Note: the PDK is modified. The flow below ran on IHP SG13G2 with a modified .lib file, in which the cells' delays, pin capacitances and power were randomly rescaled. The results are therefore not those of the original IHP SG13G2. The other PDK files (.lef, .gds, wire RC) are unchanged.

### src/rtl/regfile_pkg.sv
// Shared definitions for the register-file write path.
//   ADDR_W, DATA_W, NUM_REGS : register file geometry (32 x 64)
//   ZERO_REG                 : hard-wired zero register (X31); writes to it are dropped
//   wr_state_t               : write-port owner state (clear sweep, then arbitration)
package regfile_pkg;

  localparam int ADDR_W   = 5;
  localparam int DATA_W   = 64;
  localparam int NUM_REGS = 32;

  localparam logic [4:0] ZERO_REG = 5'd31;

  typedef enum logic {
    INIT = 1'b0,
    ARB  = 1'b1
  } wr_state_t;

endpackage

### src/rtl/regfile_wr_arbiter_rr.sv
// rr_arbiter: combinational round-robin grant.
//   req [N]     : request vector
//   ptr [PTR_W] : highest-priority index for this cycle
//   gnt [N]     : one-hot grant (all zero when nothing is requested)
// The lowest-index requester at or after ptr wins, wrapping past N-1 to 0.
module rr_arbiter #(
  parameter int N     = 2,
  parameter int PTR_W = 1
) (
  input  logic [N-1:0]     req,
  input  logic [PTR_W-1:0] ptr,
  output logic [N-1:0]     gnt
);

  logic found;
  int   idx;

  always_comb begin
    gnt   = '0;
    found = 1'b0;
    idx   = 0;
    for (int k = 0; k < N; k++) begin
      idx = int'(ptr) + k;
      if (idx >= N) idx = idx - N;
      if (!found && req[idx]) begin
        gnt[idx] = 1'b1;
        found    = 1'b1;
      end
    end
  end

endmodule

### src/rtl/regfile_wr_arbiter.sv
// regfile_wr_arbiter: owner of the register file's single write port.
//   clk, reset   : clock, asynchronous active-high reset
//   req_valid    : per-requester pending write
//   req_addr     : packed addresses, slice i = requester i
//   req_data     : packed data, slice i = requester i
//   req_ready    : one-hot grant to requesters
//   wr_en        : write strobe / decoder enable
//   wr_addr      : write address to the 5-to-32 decoder
//   wr_data      : write data to the register file
//   init_busy    : high while the post-reset clear sweep runs
//   state_dbg    : current FSM state
// After reset the block sweeps zero into X0..X30, then serves requesters
// round-robin, one write per cycle, each registered one cycle after transfer.
//
// Handshake: a requester raises req_valid[i] and holds addr/data stable until
// it sees req_ready[i]; the write transfers on the rising edge where both are
// high. req_ready[i] never rises without req_valid[i], and ready is never
// offered during the clear sweep, so held requests simply wait.
module regfile_wr_arbiter
  import regfile_pkg::*;
#(
  parameter int NUM_REQ  = 2,
  parameter int ADDR_W   = regfile_pkg::ADDR_W,
  parameter int DATA_W   = regfile_pkg::DATA_W,
  parameter int NUM_REGS = regfile_pkg::NUM_REGS
) (
  input  logic                      clk,
  input  logic                      reset,
  input  logic [NUM_REQ-1:0]        req_valid,
  input  logic [NUM_REQ*ADDR_W-1:0] req_addr,
  input  logic [NUM_REQ*DATA_W-1:0] req_data,
  output logic [NUM_REQ-1:0]        req_ready,
  output logic                      wr_en,
  output logic [ADDR_W-1:0]         wr_addr,
  output logic [DATA_W-1:0]         wr_data,
  output logic                      init_busy,
  output wr_state_t                 state_dbg
);

  localparam int PTR_W = (NUM_REQ > 1) ? $clog2(NUM_REQ) : 1;
  localparam logic [ADDR_W-1:0] LAST_SWEEP = ADDR_W'(NUM_REGS - 2);
  localparam logic [ADDR_W-1:0] ZERO_ADDR  = ADDR_W'(NUM_REGS - 1);
  localparam logic [PTR_W-1:0]  LAST_REQ   = PTR_W'(NUM_REQ - 1);

  wr_state_t         state;
  logic [ADDR_W-1:0] sweep_ptr;
  logic [PTR_W-1:0]  rr_ptr;
  logic [NUM_REQ-1:0] gnt;

  logic              xfer;
  logic [ADDR_W-1:0] sel_addr;
  logic [DATA_W-1:0] sel_data;
  logic [PTR_W-1:0]  sel_idx;

  assign state_dbg = state;

  rr_arbiter #(
    .N     (NUM_REQ),
    .PTR_W (PTR_W)
  ) u_rr (
    .req (req_valid),
    .ptr (rr_ptr),
    .gnt (gnt)
  );

  // Grants are masked off for the whole clear sweep.
  assign req_ready = (state == ARB) ? gnt : '0;

  // One-hot mux of the granted requester's payload.
  always_comb begin
    xfer     = 1'b0;
    sel_addr = '0;
    sel_data = '0;
    sel_idx  = '0;
    for (int i = 0; i < NUM_REQ; i++) begin
      if (req_ready[i]) begin
        xfer     = 1'b1;
        sel_addr = req_addr[i*ADDR_W +: ADDR_W];
        sel_data = req_data[i*DATA_W +: DATA_W];
        sel_idx  = PTR_W'(i);
      end
    end
  end

  always_ff @(posedge clk or posedge reset) begin
    if (reset) begin
      state     <= INIT;
      sweep_ptr <= '0;
      rr_ptr    <= '0;
      wr_en     <= 1'b0;
      wr_addr   <= '0;
      wr_data   <= '0;
      init_busy <= 1'b1;
    end else begin
      case (state)
        INIT: begin
          wr_en     <= 1'b1;
          wr_addr   <= sweep_ptr;
          wr_data   <= '0;
          sweep_ptr <= sweep_ptr + 1'b1;
          // X31 is hard-wired zero, so the sweep stops after X30.
          if (sweep_ptr == LAST_SWEEP) begin
            state     <= ARB;
            init_busy <= 1'b0;
          end
        end
        ARB: begin
          if (xfer) begin
            wr_addr <= sel_addr;
            wr_data <= sel_data;
            // A write to the zero register is consumed but never strobed.
            wr_en   <= (sel_addr != ZERO_ADDR);
            rr_ptr  <= (sel_idx == LAST_REQ) ? '0 : sel_idx + 1'b1;
          end else begin
            wr_en <= 1'b0;
          end
        end
        default: begin
          state <= INIT;
          wr_en <= 1'b0;
        end
      endcase
    end
  end

endmodule

### config.mk
export PLATFORM = ihp-sg13g2
export DESIGN_NAME = regfile_wr_arbiter
export DESIGN_NICKNAME = d
export VERILOG_FILES = /design/src/rtl/regfile_pkg.sv /design/src/rtl/regfile_wr_arbiter_rr.sv /design/src/rtl/regfile_wr_arbiter.sv
export SDC_FILE = /design/constraint.sdc
export NUM_CORES = 1
export LEC_CHECK = 0
export BUFFER_PORTS_ARGS = -buffer_cell sg13g2_buf_2
export CAP_MARGIN = 20
export CORE_UTILIZATION = 30
export DETAILED_ROUTE_END_ITERATION = 12
export LIB_FILES = /design/modified/sg13g2_stdcell_typ_1p20V_25C.lib
export PLACE_DENSITY = 0.59
export SLEW_MARGIN = 20
export SYNTH_ARGS = -nofsm -noshare
export SYNTH_HDL_FRONTEND = slang
export SYNTH_SLANG_ARGS = --single-unit
### constraint.sdc
create_clock -name clk -period 1.96 [get_ports clk]
set_clock_uncertainty 0.05 [all_clocks]
set_input_delay 0.196 -clock clk [delete_from_list [all_inputs] [get_ports clk]]
set_output_delay 0.196 -clock clk [all_outputs]
set_load 0.02 [all_outputs]
### ihp-sg13g2_excerpts/config.mk
# From ihp-sg13g2/config.mk (excerpt)
# The design's config.mk overrides what is set with ?=.
export DONT_USE_CELLS += \
sg13g2_lgcp_1 \
sg13g2_sighold \
sg13g2_slgcp_1 \
sg13g2_dfrbp_2
export IO_PLACER_V ?= Metal2
export IO_PLACER_H ?= Metal3
export CORE_MARGIN ?= 17.5
export PLACE_DENSITY ?= 0.65
export MIN_ROUTING_LAYER    ?= Metal2
export MAX_ROUTING_LAYER    ?= Metal5
### ihp-sg13g2_excerpts/tech.lef
# From ihp-sg13g2/lef/sg13g2_tech.lef (excerpt)
LAYER Metal1
  TYPE ROUTING ;
  DIRECTION HORIZONTAL ;
  PITCH 0.42 ;
  WIDTH 0.16 ;
END Metal1
LAYER Metal2
  TYPE ROUTING ;
  DIRECTION VERTICAL ;
  PITCH 0.48 ;
  WIDTH 0.20 ;
END Metal2
LAYER Metal3
  TYPE ROUTING ;
  DIRECTION HORIZONTAL ;
  PITCH 0.42 ;
  WIDTH 0.20 ;
END Metal3
LAYER Metal4
  TYPE ROUTING ;
  DIRECTION VERTICAL ;
  PITCH 0.48 ;
  WIDTH 0.20 ;
END Metal4
LAYER Metal5
  TYPE ROUTING ;
  DIRECTION HORIZONTAL ;
  PITCH 0.42 ;
  WIDTH 0.20 ;
END Metal5
# From ihp-sg13g2/lef/sg13g2_stdcell.lef (excerpt)
SITE CoreSite
  CLASS CORE ;
  SIZE 0.48 BY 3.78 ;
END CoreSite
### ihp-sg13g2_excerpts/setRC.tcl
# From ihp-sg13g2/setRC.tcl (excerpt)
# Resistance in kohm and capacitance in pF, per um of wire. Final timing uses extracted values instead.
set_layer_rc -layer Metal2 -resistance 2.53519E-03 -capacitance 1.69121E-04
set_layer_rc -layer Metal3 -resistance 1.54329E-03 -capacitance 1.82832E-04
set_layer_rc -layer Metal4 -resistance 6.31424E-04 -capacitance 1.66454E-04
set_layer_rc -layer Metal5 -resistance 6.84051E-04 -capacitance 8.57431E-05
set_wire_rc -signal -resistance 2.07259E-03 -capacitance 1.73072E-04
set_wire_rc -clock -resistance 2.48603E-03 -capacitance 1.44812E-04
### ihp-sg13g2_excerpts/modified/cells.lib
/* modified .lib (not the original values) */
/* Excerpt of the modified library that the flow read. It holds, for a selection of cell families,
   the type with the most instances after synthesis (run 1). It also covers part of the worst setup
   path after synthesis (run 1). Delay tables are given for some arcs of that path, cut to the rows
   and columns near its slews and loads. Where several tables fit an arc's edges, the slowest sets
   its delay; tables that set no delay on this path are left out. Further tables are examples, with
   their first few index points only. Other cells, attributes and tables are omitted. */
/* /design/modified/sg13g2_stdcell_typ_1p20V_25C.lib (modified) */
library (sg13g2_stdcell_typ_1p20V_25C) {
  delay_model : table_lookup;
  capacitive_load_unit (1,pf);
  leakage_power_unit : "1pW";
  time_unit : "1ns";
  voltage_unit : "1V";
  nom_voltage : 1.2;
  power_lut_template (POWER_7x7ds1) {
    variable_1 : input_transition_time;
    variable_2 : total_output_net_capacitance;
  }
  lu_table_template (TIMING_DELAY_7x7ds1) {
    variable_1 : input_net_transition;
    variable_2 : total_output_net_capacitance;
  }
  power_lut_template (passive_POWER_7x1ds1) {
    variable_1 : input_transition_time;
  }
  cell (sg13g2_a22oi_1) {
    area : 10.8486;
    cell_leakage_power : 94.4282;
    pin (Y) {
      direction : "output";
      function : "!((A1*A2)+(B1*B2))";
      timing () {
        related_pin : "B1";
        timing_sense : negative_unate;
        timing_type : combinational;
        when : "(A1 * !A2)";
        cell_fall (TIMING_DELAY_7x7ds1) {
          index_1 ("0.0186, 0.0966, 0.174");
          index_2 ("0.001, 0.0234, 0.039");
          values ( \
            "0.0483261, 0.163003, 0.241624", \
            "0.0800409, 0.208823, 0.28836", \
            "0.099322, 0.247668, 0.330917" \
          );
        }
      }
      internal_power () {
        related_pin : "B2";
        rise_power (POWER_7x7ds1) {
          index_1 ("0.0186, 0.0966");
          index_2 ("0.001, 0.0234, 0.039");
          values ( \
            "0.00208456, 0.0022814, 0.0022719", \
            "0.00187124, 0.00209925, 0.00214792" \
          );
        }
      }
    }
    pin (A1) {
      direction : "input";
      capacitance : 0.00310361;
    }
    pin (A2) {
      direction : "input";
      capacitance : 0.00309569;
    }
    pin (B1) {
      direction : "input";
      capacitance : 0.00303787;
    }
    pin (B2) {
      direction : "input";
      capacitance : 0.00301539;
    }
  }
  cell (sg13g2_and2_1) {
    area : 9.072;
    cell_leakage_power : 100.455;
    pin (X) {
      direction : "output";
      function : "(A*B)";
      timing () {
        related_pin : "A";
        timing_sense : positive_unate;
        timing_type : combinational;
        cell_rise (TIMING_DELAY_7x7ds1) {
          index_1 ("0.0186, 0.0966");
          index_2 ("0.001, 0.0234, 0.039");
          values ( \
            "0.0881757, 0.179659, 0.237784", \
            "0.130988, 0.223766, 0.28179" \
          );
        }
      }
    }
    pin (A) {
      direction : "input";
      capacitance : 0.00205947;
    }
    pin (B) {
      direction : "input";
      capacitance : 0.00205426;
    }
  }
  cell (sg13g2_buf_16) {
    area : 45.36;
    pin (X) {
      direction : "output";
      function : "A";
      timing () {
        related_pin : "A";
        timing_sense : positive_unate;
        timing_type : combinational;
        cell_rise (TIMING_DELAY_7x7ds1) {
          index_1 ("0.0966, 0.174, 0.3294");
          index_2 ("0.001, 0.3744");
          values ( \
            "0.121693, 0.219409", \
            "0.153434, 0.25377", \
            "0.199592, 0.305462" \
          );
        }
      }
    }
    pin (A) {
      direction : "input";
      capacitance : 0.0129579;
    }
  }
  cell (sg13g2_buf_8) {
    area : 23.5872;
    cell_leakage_power : 464.102;
    pin (X) {
      direction : "output";
      function : "A";
    }
    pin (A) {
      direction : "input";
      capacitance : 0.00650999;
    }
  }
  cell (sg13g2_dfrbpq_1) {
    area : 48.9888;
    cell_leakage_power : 398.202;
    pin (Q) {
      direction : "output";
      function : "IQ";
      timing () {
        related_pin : "CLK";
        timing_sense : non_unate;
        timing_type : rising_edge;
        cell_rise (TIMING_DELAY_7x7ds1) {
          index_1 ("0.0186, 0.0966");
          index_2 ("0.039, 0.0648");
          values ( \
            "0.317846, 0.40409", \
            "0.363761, 0.449575" \
          );
        }
      }
    }
    pin (CLK) {
      direction : "input";
      capacitance : 0.00196647;
      internal_power () {
        rise_power (passive_POWER_7x1ds1) {
          index_1 ("0.0186, 0.0966");
          values ( \
            "0.00773276, 0.00746235" \
          );
        }
      }
    }
    pin (D) {
      direction : "input";
      capacitance : 0.00100793;
    }
    pin (RESET_B) {
      direction : "input";
      capacitance : 0.00361153;
    }
    ff (IQ,IQN) {
      clear : "RESET_B'";
      clocked_on : "CLK";
      next_state : "D";
    }
  }
  cell (sg13g2_inv_1) {
    area : 5.4432;
    cell_leakage_power : 24.5712;
    pin (Y) {
      direction : "output";
      function : "!(A)";
    }
    pin (A) {
      direction : "input";
      capacitance : 0.00217926;
    }
  }
  cell (sg13g2_inv_8) {
    area : 18.144;
    pin (Y) {
      direction : "output";
      function : "!(A)";
      timing () {
        related_pin : "A";
        timing_sense : negative_unate;
        timing_type : combinational;
        cell_fall (TIMING_DELAY_7x7ds1) {
          index_1 ("0.0186, 0.0966");
          index_2 ("0.001, 0.1872");
          values ( \
            "0.015459, 0.070145", \
            "0.0301523, 0.114349" \
          );
        }
      }
    }
    pin (A) {
      direction : "input";
      capacitance : 0.0170625;
    }
  }
  cell (sg13g2_nand2_1) {
    area : 7.2576;
    cell_leakage_power : 59.3093;
    pin (Y) {
      direction : "output";
      function : "!(A*B)";
      internal_power () {
        related_pin : "B";
        rise_power (POWER_7x7ds1) {
          index_1 ("0.0186, 0.0966");
          index_2 ("0.001, 0.0234");
          values ( \
            "0.00136189, 0.00146489", \
            "0.00125538, 0.00136985" \
          );
        }
      }
    }
    pin (A) {
      direction : "input";
      capacitance : 0.00303023;
    }
    pin (B) {
      direction : "input";
      capacitance : 0.00312703;
    }
  }
  cell (sg13g2_nand3_1) {
    area : 9.072;
    pin (Y) {
      direction : "output";
      function : "!(A*B*C)";
      timing () {
        related_pin : "C";
        timing_sense : negative_unate;
        timing_type : combinational;
        cell_rise (TIMING_DELAY_7x7ds1) {
          index_1 ("0.0186, 0.0966");
          index_2 ("0.001, 0.0234");
          values ( \
            "0.0483354, 0.147677", \
            "0.0951005, 0.214972" \
          );
        }
      }
    }
    pin (A) {
      direction : "input";
      capacitance : 0.00302376;
    }
    pin (B) {
      direction : "input";
      capacitance : 0.00315996;
    }
    pin (C) {
      direction : "input";
      capacitance : 0.00312813;
    }
  }
  cell (sg13g2_nor2b_1) {
    area : 9.072;
    cell_leakage_power : 88.5754;
    pin (Y) {
      direction : "output";
      function : "!(A+!B_N)";
    }
    pin (A) {
      direction : "input";
      capacitance : 0.00309889;
    }
    pin (B_N) {
      direction : "input";
      capacitance : 0.00240189;
    }
  }
  cell (sg13g2_nor3_2) {
    area : 16.3296;
    pin (Y) {
      direction : "output";
      function : "!(A+B+C)";
      timing () {
        related_pin : "A";
        timing_sense : negative_unate;
        timing_type : combinational;
        cell_rise (TIMING_DELAY_7x7ds1) {
          index_1 ("0.0186, 0.0966");
          index_2 ("0.001, 0.0468, 0.078");
          values ( \
            "0.0635366, 0.249807, 0.374764", \
            "0.0863503, 0.274703, 0.400112" \
          );
        }
      }
    }
    pin (A) {
      direction : "input";
      capacitance : 0.00610527;
    }
    pin (B) {
      direction : "input";
      capacitance : 0.00609691;
    }
    pin (C) {
      direction : "input";
      capacitance : 0.00590616;
    }
  }
  cell (sg13g2_o21ai_1) {
    area : 9.072;
    cell_leakage_power : 63.32;
    pin (Y) {
      direction : "output";
      function : "!((A1+A2)*B1)";
      timing () {
        related_pin : "A1";
        timing_sense : negative_unate;
        timing_type : combinational;
        cell_rise (TIMING_DELAY_7x7ds1) {
          index_1 ("0.0186, 0.0966");
          index_2 ("0.001, 0.0234, 0.039");
          values ( \
            "0.0755309, 0.252699, 0.374012", \
            "0.107744, 0.289316, 0.410949" \
          );
        }
      }
    }
    pin (A1) {
      direction : "input";
      capacitance : 0.00273096;
    }
    pin (A2) {
      direction : "input";
      capacitance : 0.00270589;
    }
    pin (B1) {
      direction : "input";
      capacitance : 0.0025998;
    }
  }
  cell (sg13g2_or2_2) {
    area : 10.8864;
    cell_leakage_power : 67.2476;
    pin (X) {
      direction : "output";
      function : "(A+B)";
      timing () {
        related_pin : "A";
        timing_sense : positive_unate;
        timing_type : combinational;
        cell_rise (TIMING_DELAY_7x7ds1) {
          index_1 ("0.0186, 0.0966, 0.174");
          index_2 ("0.001, 0.0468, 0.078");
          values ( \
            "0.0785613, 0.163061, 0.214572", \
            "0.127584, 0.21299, 0.264482", \
            "0.161072, 0.249007, 0.300414" \
          );
        }
      }
    }
    pin (A) {
      direction : "input";
      capacitance : 0.00221048;
    }
    pin (B) {
      direction : "input";
      capacitance : 0.00205527;
    }
  }
  cell (sg13g2_xnor2_1) {
    area : 14.5152;
    cell_leakage_power : 95.4358;
    pin (Y) {
      direction : "output";
      function : "!(A^B)";
      timing () {
        related_pin : "A";
        timing_sense : non_unate;
        timing_type : combinational;
        cell_rise (TIMING_DELAY_7x7ds1) {
          index_1 ("0.0186, 0.0966, 0.174");
          index_2 ("0.001, 0.0234");
          values ( \
            "0.0663632, 0.227426", \
            "0.0999641, 0.266671", \
            "0.120838, 0.300568" \
          );
        }
      }
    }
    pin (A) {
      direction : "input";
      capacitance : 0.00466609;
    }
    pin (B) {
      direction : "input";
      capacitance : 0.0042233;
    }
  }
}
(results with the modified .lib)
# Cells and area after synthesis (run 1), for the excerpt's cell types
# synth_cell_usage
lib_cell	n	total_area_um2
nand2_1	135	979.8
dfrbpq_1	78	3821.1
a22oi_1	70	759.4
buf_8	14	330.2
buf_16	8	362.9
nand3_1	5	45.4
xnor2_1	3	43.5
and2_1	3	27.2
nor2b_1	3	27.2
o21ai_1	3	27.2
inv_1	2	10.9
inv_8	1	18.1
nor3_2	1	16.3
or2_2	1	10.9
other types (12)	20	223.2
all cells	347	6703.4

# Slew, load and delay along the worst setup path after synthesis (run 1)
# No wires, ideal clock.
# synth_launch
path_kind	flip-flop to flip-flop
launch_clock_arrival_ns	0.0000
# synth_arcs
lib_cell	arc	edges	input_slew_ns	fanout	load_cap_pF	cell_delay_ns
dfrbpq_1	CLK -> Q	rise -> rise	0.0000	4	0.0393	0.3080
buf_16	A -> X	rise -> rise	0.2003	10	0.0457	0.1734
inv_8	A -> Y	rise -> fall	0.0438	9	0.0296	0.0301
nor3_2	A -> Y	fall -> rise	0.0211	7	0.0463	0.2487
buf_8	A -> X	rise -> rise	0.2901	10	0.0353	0.2073
a22oi_1	B1 -> Y	rise -> fall	0.0557	1	0.0030	0.0742
nand3_1	C -> Y	fall -> rise	0.0792	1	0.0010	0.0847
# synth_capture
arrival_time_ns	1.1264
required_ns	1.7491
setup_slack_ns	0.6227

(results with the modified .lib)
==> results.txt, run 1 <==
Outcome: finished, violations left
Failing checks: max-fanout violations
Max cap viols: 0
Area used by multi-input combinational logic: 0.00214 mm2
Clock Sinks: 78
Mapped Cells: 347
Worst slew pin tran: 0.239 ns
Cells after DPL: 590
DRT Pass-1 Iters: 4
Vias in the first global route: 3734
Hold/Removal Path Class: primary input to flop
CP max FO: 8
Well tap count: 0
Hold-fix buffers at CTS: 0
Synth Flop Type: dfrbpq_1
Final Routed Wirelength: 17600 um
H-tree levels: 4
Post-CTS sizing: 0
Full die area: 0.0340 mm2
Dpl hpwl: 14900 um
GRT Residual Overflow: 0
First-pass GRT wire length: 26000 um
Critical Path Start: state_dbg
Vias per cell: 5.56
Final non-filler cell area: 0.00911 mm2
YS warnings: 1
Worst-Skew Late Latency: 0.35 ns
CP Launch Type: flop
DRC: 0
Critical-path top delay cell: dfrbpq_1
Setup WS post-layout: 0.214 ns
RSZ-0062 raised after global routing: false
Num ports: 216
Final Util: 0.415
Cell Rows: 39
PortBufs: 215
Leak Pwr: 0.495 uW
Fin. Hold Viols: 0
# diodes: 0
DR vias: 3386
Crit path DAT: 1.50 ns
Final std cells w/o fill: 609
Die Wd: 185 um
Max VDD drop: 0.0276 V
Synthesis-to-finish area growth: 35.8%
Synth area leader: dfrbpq_1
Post-DR wirelength/cell: 29.0 um
Slew headroom: 0.905
Post-synth top area share: 0.570
CP peak stage delay: 0.32 ns
CTS tree: built
Reg2reg start: state_dbg
Storage cell area: 0.00382 mm2
Crit share post-route: 0.891
Sequential fraction of the synthesis area: 0.570
CP Cell Sequence: nand2_1, nor2b_1, buf_1, buf_2
Fin Setup TNS: 0 ns
Placed cell areas: 0.00834 mm2
Max Buffers Root-to-Sink: 2
Synthesized area: 0.00671 mm2
Filler cells: 1380
Worst setup EP type: output pin
Initial DRC count: 154
RePlAce Congestion: 0.567
Commonest cells in the netlist: 135 x nand2_1, 78 x dfrbpq_1, 70 x a22oi_1
Setup CP Type: flop to output pin
Pre-CTS setup slack: 0.311 ns
Initial Utilization: 0.306
Synth cell types: 26
Min Tclk post-route: 1.75 ns
Setup violations, final: 0
Pwr Density: 455 mW/mm2
Nets: 751
CP required: 1.71 ns
CORE AREA: 0.0219 mm2
Fin. max-slew vios: 0
Fmax: 573 MHz
Worst hold start: req_data[80]
CTS root buffer: buf_8
Antenna viol nets, final: 0
Die height: 185 um
Clock-pin slew on the worst setup and hold paths: 0.04 ns
Num CTS Buffers: 17
Synth Net Count: 489
Gr usage total: 0.0686
# Post-CTS Setup Buffers: 0
Antenna violations before repair: 0
Cell with the most instances after synthesis: nand2_1
Largest net degree at the start of global routing: 17
Avg Inst Size Synth: 19.3 um2
Area contributors post-synth: dfrbpq_1 57%, nand2_1 15%, a22oi_1 11%
Proportion of layout cells with a drive suffix above 1: 0.412
Pins over their fanout limit: 1
Seq cells post-synth: 78
layer usage:
metal   GRT usage  up-vias  share of wire  wire length [um]
Metal1          -     1796              -                 -
Metal5          0        -              0                 0
Metal3      0.114       35           0.46              8110
Metal4          0        0         0.0079               139
Metal2      0.165     1555           0.53              9380
metrics by stage:
stage | hold WS (ns) | power, uW
2_1_floorplan | 0.269 | 2020
3_3_place_gp | 0.287 | 2270
3_5_place_dp | 0.286 | 2280
4_1_cts | 0.0330 | 4190
5_1_grt | 0.0385 | 4310
6_report | 0.0547 | 4140
path summary, 6_finish.rpt:
check                               endpoint  slack [ns]  cells past startpoint
worst max-delay path            req_ready[0]        0.21                      4
worst min-delay path             wr_data[16]        0.05                      3
worst max register to register   wr_data[27]        0.35                      6
min in group asynchronous        wr_data[59]        0.19                      2
max in group asynchronous        wr_data[27]        1.08                      4
worst min register to register     init_busy        0.29                      1
cell usage in the layout, fill, tap and decap left out, types with 2 or more instances in the layout:
cell type | netlist | final
dfrbpq_1 | 78 | 78
buf_2 | 2 | 228
xnor2_1 | 3 | 3
inv_1 | 2 | 2
and2_1 | 3 | 3
nand4_1 | 7 | 7
nor2b_1 | 3 | 3
buf_1 | 1 | 42
nand3_1 | 5 | 5
nand2_1 | 135 | 135
buf_16 | 8 | 16
o21ai_1 | 3 | 3
xor2_1 | 2 | 2
a22oi_1 | 70 | 70
worst max-delay path: cells and delay by family (launching register included):
family / cells / cell delay [ns]
buffers and inverters: 2 / 0.49
DFF: 1 / 0.32
and+or+nand+nor: 2 / 0.35
report_power, final:
part	internal, uW	total [uW]	switching (uW)
clock network	1470	1890	411
logic	266	586	320
registers	1620	1670	52.2
cell families (layout without fill, tap and decap cells):
logic type / Yosys count / count (layout) / synth area share
AND/OR/NAND/NOR: 159 / 159 / 0.183
flip-flops: 78 / 78 / 0.570
AO/OA/AOI/OAI: 77 / 77 / 0.125
buffers and inverters: 28 / 290 / 0.112
XOR/XNOR: 5 / 5 / 0.0108
state kept, by name (all words and copies together) (netlist names):
| register | cells |
|---|---|
| state_dbg | 1 |
| sweep_ptr | 5 |
| rr_ptr | 1 |
| init_busy | 1 |
| wr_data | 64 |
| wr_addr | 5 |
| wr_en | 1 |
area by class of cell:
| class | instances | share of cell area |
|---|---|---|
| Sequential cell | 78 | 0.419 |
| Inverter | 3 | 0.00319 |
| Timing Repair Buffer | 268 | 0.259 |
| Multi-Input combinational cell | 241 | 0.235 |
| Clock buffer | 19 | 0.0842 |
Note: power is estimated with default switching activity, not from simulation.
==> inputs of run 2 (changes only) <==
--- a/config.mk
+++ b/config.mk
@@ -8,6 +8,7 @@
 export BUFFER_PORTS_ARGS = -buffer_cell sg13g2_buf_2
 export CAP_MARGIN = 20
 export CORE_UTILIZATION = 30
+export CTS_BUF_LIST = sg13g2_buf_16
 export DETAILED_ROUTE_END_ITERATION = 12
 export LIB_FILES = /design/modified/sg13g2_stdcell_typ_1p20V_25C.lib
 export PLACE_DENSITY = 0.59
(results with the modified .lib)
==> results.txt, run 2 (synthesis gave the netlist of run 1 again) <==
Outcome: finished, violations left (unchanged)
Failing checks: max-fanout violations (unchanged)
Dpl hpwl: 14900 um (unchanged)
Worst setup EP type: output pin (unchanged)
CP Cell Sequence: nand2_1, nor2b_1, buf_1, buf_2 (unchanged)
Largest registers: wr_data x64, sweep_ptr x5, wr_addr x5 (unchanged)
CORE AREA: 0.0219 mm2 (unchanged)
Crit share post-route: 0.842 (was 0.891)
Most common cell after layout, fill and taps aside: buf_2 (unchanged)
Num ports: 216 (unchanged)
Setup CP Type: flop to output pin (unchanged)
Max cap viols: 0 (unchanged)
PortBufs: 215 (unchanged)
Post-CTS sizing: 0 (unchanged)
Fin. max-slew vios: 0 (unchanged)
Max reg flops: 64 (unchanged)
Gr usage total: 0.0685 (was 0.0686)
Post-route Metal2 wirelength: 9370 um (was 9380 um)
Nets: 751 (unchanged)
Min Tclk post-route: 1.65 ns (was 1.75 ns)
Pre-CTS setup slack: 0.311 ns (unchanged)
Critical-path top delay cell: dfrbpq_1 (unchanged)
Hold-fix buffers at CTS: 0 (unchanged)
DRT Pass-1 Iters: 4 (unchanged)
Antenna violations before repair: 0 (unchanged)
Die height: 185 um (unchanged)
# Post-CTS Setup Buffers: 0 (unchanged)
DR vias: 3389 (was 3386)
Crit path DAT: 1.41 ns (was 1.50 ns)
H-tree levels: 4 (unchanged)
Setup violations, final: 0 (unchanged)
Num CTS Buffers: 17 (unchanged)
Well tap count: 0 (unchanged)
Proportion of layout cells with a drive suffix above 1: 0.409 (was 0.412)
First-pass GRT wire length: 26000 um (about the same)
Setup WS post-layout: 0.309 ns (was 0.214 ns)
CTS root buffer: buf_16 (was buf_8)
Vias in the first global route: 3736 (was 3734)
Fin Setup TNS: 0 ns (unchanged)
Worst-Skew Late Latency: 0.26 ns (was 0.35 ns)
RePlAce Congestion: 0.567 (unchanged)
CTS tree: built (unchanged)
Vias per cell: 5.56 (about the same)
Die Wd: 185 um (unchanged)
# diodes: 0 (unchanged)
Cell Rows: 39 (unchanged)
Biggest register: wr_data (unchanged)
CP Launch Type: flop (unchanged)
Fmax: 606 MHz (was 573 MHz)
CP max FO: 8 (unchanged)
Clock Sinks: 78 (unchanged)
Pwr Density: 455 mW/mm2 (about the same)
Largest net degree at the start of global routing: 17 (unchanged)
Clock-pin slew on the worst setup and hold paths: 0.03 ns (was 0.04 ns)
DRC: 0 (unchanged)
CP required: 1.71 ns (about the same)
Metal3 Wirelength: 8090 um (was 8110 um)
Fin. Hold Viols: 0 (unchanged)
Metal4 Routed Length: 146 um (was 139 um)
Max VDD drop: 0.0275 V (was 0.0276 V)
Placed cell areas: 0.00834 mm2 (unchanged)
Antenna viol nets, final: 0 (unchanged)
Initial DRC count: 153 (was 154)
CP peak stage delay: 0.31 ns (was 0.32 ns)
Hold/Removal Path Class: primary input to flop (unchanged)
Synthesis-to-finish area growth: 36.1% (was 35.8%)
Leak Pwr: 0.495 uW (about the same)
Pins over their fanout limit: 1 (unchanged)
Max Buffers Root-to-Sink: 2 (unchanged)
Slew headroom: 0.905 (about the same)
Initial Utilization: 0.306 (unchanged)
GRT Residual Overflow: 0 (unchanged)
Full die area: 0.0340 mm2 (unchanged)
Post-DR wirelength/cell: 28.9 um (was 29.0 um)
Worst slew pin tran: 0.239 ns (about the same)
Final Routed Wirelength: 17600 um (about the same)
Most frequent cells in the layout: 226 x buf_2, 135 x nand2_1, 78 x dfrbpq_1 (was 228 x buf_2, 135 x nand2_1, 78 x dfrbpq_1)
RSZ-0062 raised after global routing: false (unchanged)
Final non-filler cell area: 0.00912 mm2 (was 0.00911 mm2)
==> run 2: where the power goes <==
part	total, uW	internal [uW]	switching [uW]
clock	1890	1480	409
combinational	586	266	320
sequential	1670	1620	52.2
==> run 2: final timing paths <==
check	start	endpoint	slack (ns)	depth (start not counted)
max in group asynchronous	reset	wr_data[27]	0.99	4
hold reg to reg	init_busy	init_busy	0.29	1
setup reg to reg	state_dbg	wr_data[27]	0.35	6
hold / removal	req_data[80]	wr_data[16]	0.15	3
setup / recovery	state_dbg	req_ready[0]	0.31	4
min in group asynchronous	reset	wr_data[59]	0.28	2
==> run 2: critical path: cells and delay by family, from the launching register on <==
kind,cells,cell delay (ns)
and+or+nand+nor,2,0.35
DFF,1,0.31
buffers and inverters,2,0.49
==> run 2: stage by stage <==
step	hold slack [ns]	power (uW)	utilization	std cells
floorplan	0.269	2020	-	347
global placement	0.287	2270	0.380	590
detailed placement	0.286	2280	0.380	590
CTS	0.125	4200	0.416	609
global route	0.136	4310	0.416	609
finish	0.147	4150	0.416	609
==> run 2: area by class of cell <==
class / count / area, um2
clock inverter: 2 / 10.9
timing repair buffer: 268 / 2360
fill: 1376 / 12800
inverter: 3 / 29.0
clock buffer: 17 / 771
multi-input combinational: 241 / 2140
sequential: 78 / 3820
==> run 2: layer usage <==
| metal | GRT usage | vias up | part of all wire |
|---|---|---|---|
| Metal2 | 0.165 | 1556 | 0.53 |
| Metal1 | - | 1796 | - |
| Metal3 | 0.114 | 37 | 0.46 |
| Metal4 | 0 | 0 | 0.0083 |
| Metal5 | 0 | - | 0 |
==> inputs of run 3 (changes only) <==
==> constraint.sdc (replaced) <==
create_clock -name clk -period 1.53 [get_ports clk]
set_clock_uncertainty 0.05 [all_clocks]
set_input_delay 0.153 -clock clk [delete_from_list [all_inputs] [get_ports clk]]
set_output_delay 0.153 -clock clk [all_outputs]
set_load 0.02 [all_outputs]
(results with the modified .lib)
==> results.txt, run 3 (synthesis gave the netlist of run 1 again) <==
Outcome: finished, violations left (unchanged)
Failing checks: max-fanout violations (unchanged)
Vias in the first global route: 3599 (was 3736)
CORE AREA: 0.0219 mm2 (unchanged)
Clock group share of total power: 0.455 (was 0.456)
Fin Setup TNS: 0 ns (unchanged)
RePlAce Congestion: 0.569 (was 0.567)
Final non-filler cell area: 0.00924 mm2 (was 0.00912 mm2)
Initial Utilization: 0.306 (unchanged)
CP endpoint: req_ready[1] (was req_ready[0])
Clock-pin slew on the worst setup and hold paths: 0.03 ns (about the same)
Critical-path top delay cell: dfrbpq_1 (unchanged)
Max Buffers Root-to-Sink: 2 (unchanged)
Initial DRC count: 139 (was 153)
# Post-CTS Setup Buffers: 0 (unchanged)
CP Launch Type: flop (unchanged)
Worst hold margin: 0.107 ns (was 0.147 ns)
Clock Sinks: 78 (unchanged)
Num CTS Buffers: 17 (unchanged)
Cell Int Power: 4340 uW (was 3370 uW)
Hold-fix buffers at CTS: 0 (unchanged)
Fmax: 701 MHz
Pins over their fanout limit: 1 (unchanged)
Metal4 Routed Length: 359 um (was 146 um)
Well tap count: 0 (unchanged)
Max cap viols: 0 (unchanged)
Full die area: 0.0340 mm2 (unchanged)
PortBufs: 215 (unchanged)
Fin. Hold Viols: 0 (unchanged)
Placed cell areas: 0.00841 mm2 (was 0.00834 mm2)
Max reg flops: 64 (unchanged)
CP peak stage delay: 0.25 ns (was 0.31 ns)
CP required: 1.33 ns (was 1.71 ns)
Antenna viol nets, final: 0 (unchanged)
Most frequent cells in the layout: 247 x buf_2, 134 x nand2_1, 77 x dfrbpq_1 (was 226 x buf_2, 135 x nand2_1, 78 x dfrbpq_1)
Final Routed Wirelength: 17400 um (was 17600 um)
Cells after DPL: 595 (was 590)
Setup WS post-layout: 0.104 ns (was 0.309 ns)
Most used cell, CP: buf_2
Setup CP Type: flop to output pin (unchanged)
Pre-CTS setup slack: 0.0629 ns (was 0.311 ns)
Leak Pwr: 0.496 uW (was 0.495 uW)
H-tree levels: 4 (unchanged)
Reg power frac: 0.401 (was 0.403)
CTS tree: built (unchanged)
Net Sw Frac: 0.189 (was 0.188)
First-pass GRT wire length: 25300 um (was 26000 um)
Max VDD drop: 0.00561 V (was 0.0275 V)
R2r endpoint: sweep_ptr[4] (was wr_data[27])
RSZ-0062 raised after global routing: true (was false)
Largest registers: wr_data x64, sweep_ptr x5, wr_addr x5 (unchanged)
Num ports: 216 (unchanged)
Pwr Density: 579 mW/mm2 (was 455 mW/mm2)
Crit path DAT: 1.22 ns (was 1.41 ns)
Gr usage total: 0.0670 (was 0.0685)
Die Wd: 185 um (unchanged)
CTS root buffer: buf_16 (unchanged)
Worst-Skew Late Latency: 0.26 ns (about the same)
Fin. max-slew vios: 0 (unchanged)
Vias per cell: 5.52 (was 5.56)
GRT Residual Overflow: 0 (unchanged)
R2r setup slk: 0.11 ns (was 0.35 ns)
Most common cell after layout, fill and taps aside: buf_2 (unchanged)
Post-DR wirelength/cell: 28.4 um (was 28.9 um)
Min Tclk post-route: 1.43 ns
Crit share post-route: 0.932
Largest net degree at the start of global routing: 17 (unchanged)
Synthesis-to-finish area growth: 37.9% (was 36.1%)
Setup violations, final: 0 (unchanged)
CP max FO: 8 (unchanged)
Worst slew pin tran: 0.239 ns (about the same)
CP Depth: 5 (was 4)
Reg2reg start: state_dbg (unchanged)
DR vias: 3389 (unchanged)
CP Cell Sequence: nand2b_2, nor2b_1, buf_2, buf_8, buf_2 (was nand2_1, nor2b_1, buf_1, buf_2)
DRT Pass-1 Iters: 4 (unchanged)
Slew headroom: 0.905 (about the same)
Worst setup EP type: output pin (unchanged)
Post-route Metal2 wirelength: 9430 um (was 9370 um)
Net Switching: 1010 uW (was 781 uW)
Die height: 185 um (unchanged)
Antenna violations before repair: 0 (unchanged)
FF-to-FF path depth: 5 (was 6)
Dpl hpwl: 14700 um (was 14900 um)
Final std cells w/o fill: 614 (was 609)
DRC: 0 (unchanged)
Delay-heaviest family, CP: buffers and inverters (unchanged)
Cell Rows: 39 (unchanged)
Critical Path Start: rr_ptr (was state_dbg)
Metal3 Wirelength: 7650 um (was 8090 um)
Nets: 756 (was 751)
Combinational share of power: 0.144 (was 0.141)
Proportion of layout cells with a drive suffix above 1: 0.448 (was 0.409)
# diodes: 0 (unchanged)
Biggest register: wr_data (unchanged)
WP buf/inv: 3 (was 2)
Hold/Removal Path Class: primary input to flop (unchanged)
-- run 3: cell types whose count changed in the layout (fill, tap and decap cells not counted), sizes merged --
cell / delta
buf: +5
-- run 3: cell type report --
class | count | area [um2]
timing repair buffer | 273 | 2470
fill | 1346 | 12700
clock inverter | 2 | 10.9
multi-input combinational | 241 | 2140
sequential | 78 | 3820
clock buffer | 17 | 771
inverter | 3 | 29.0
-- run 3: how the worst min path moves through the flow --
stage / from / endpoint / slack, ns / cells after the start
2_1_floorplan: init_busy / init_busy / 0.27 / 1
3_3_place_gp: init_busy / init_busy / 0.28 / 1
3_5_place_dp: init_busy / init_busy / 0.28 / 1
4_1_cts: req_data[124] / wr_data[60] / 0.08 / 3
5_1_grt: req_data[125] / wr_data[61] / 0.1 / 3
6_report: req_data[124] / wr_data[60] / 0.11 / 3
-- run 3: per-stage QoR --
stage	util	power (uW)
after detailed placement	0.384	2930
final	0.421	5350
after global routing	0.421	5560
after CTS	0.420	5400
after floorplan	-	2580
after global placement	0.384	2920
-- run 3: per-layer routing --
layer / GRT usage / part of all wire / vias up
Metal1: - / - / 1805
Metal2: 0.165 / 0.54 / 1521
Metal3: 0.109 / 0.44 / 61
Metal4: 0 / 0.021 / 2
Metal5: 0 / 0.00029 / -
-- run 3: worst register-to-register path, delay by kind of cell (launching register included) --
family,cells,stage delay (ns)
AND/OR/NAND/NOR,2,0.45
XOR/XNOR,1,0.17
buffers and inverters,2,0.35
flip-flops,1,0.26
-- run 3: power groups by stage --
stage	Sequential [uW]	Combinational [uW]	Clock (uW)
global placement	2160	763	0
CTS	2150	773	2480
floorplan	2280	303	0
global route	2160	839	2550
detailed placement	2160	770	0
finish	2140	771	2440
-- run 3: what timing repair did --
action                                  4_1_cts  5_1_grt
endpoints found under the setup margin        2       14
pin swaps                                     0        3
gates resized for setup                       3        8
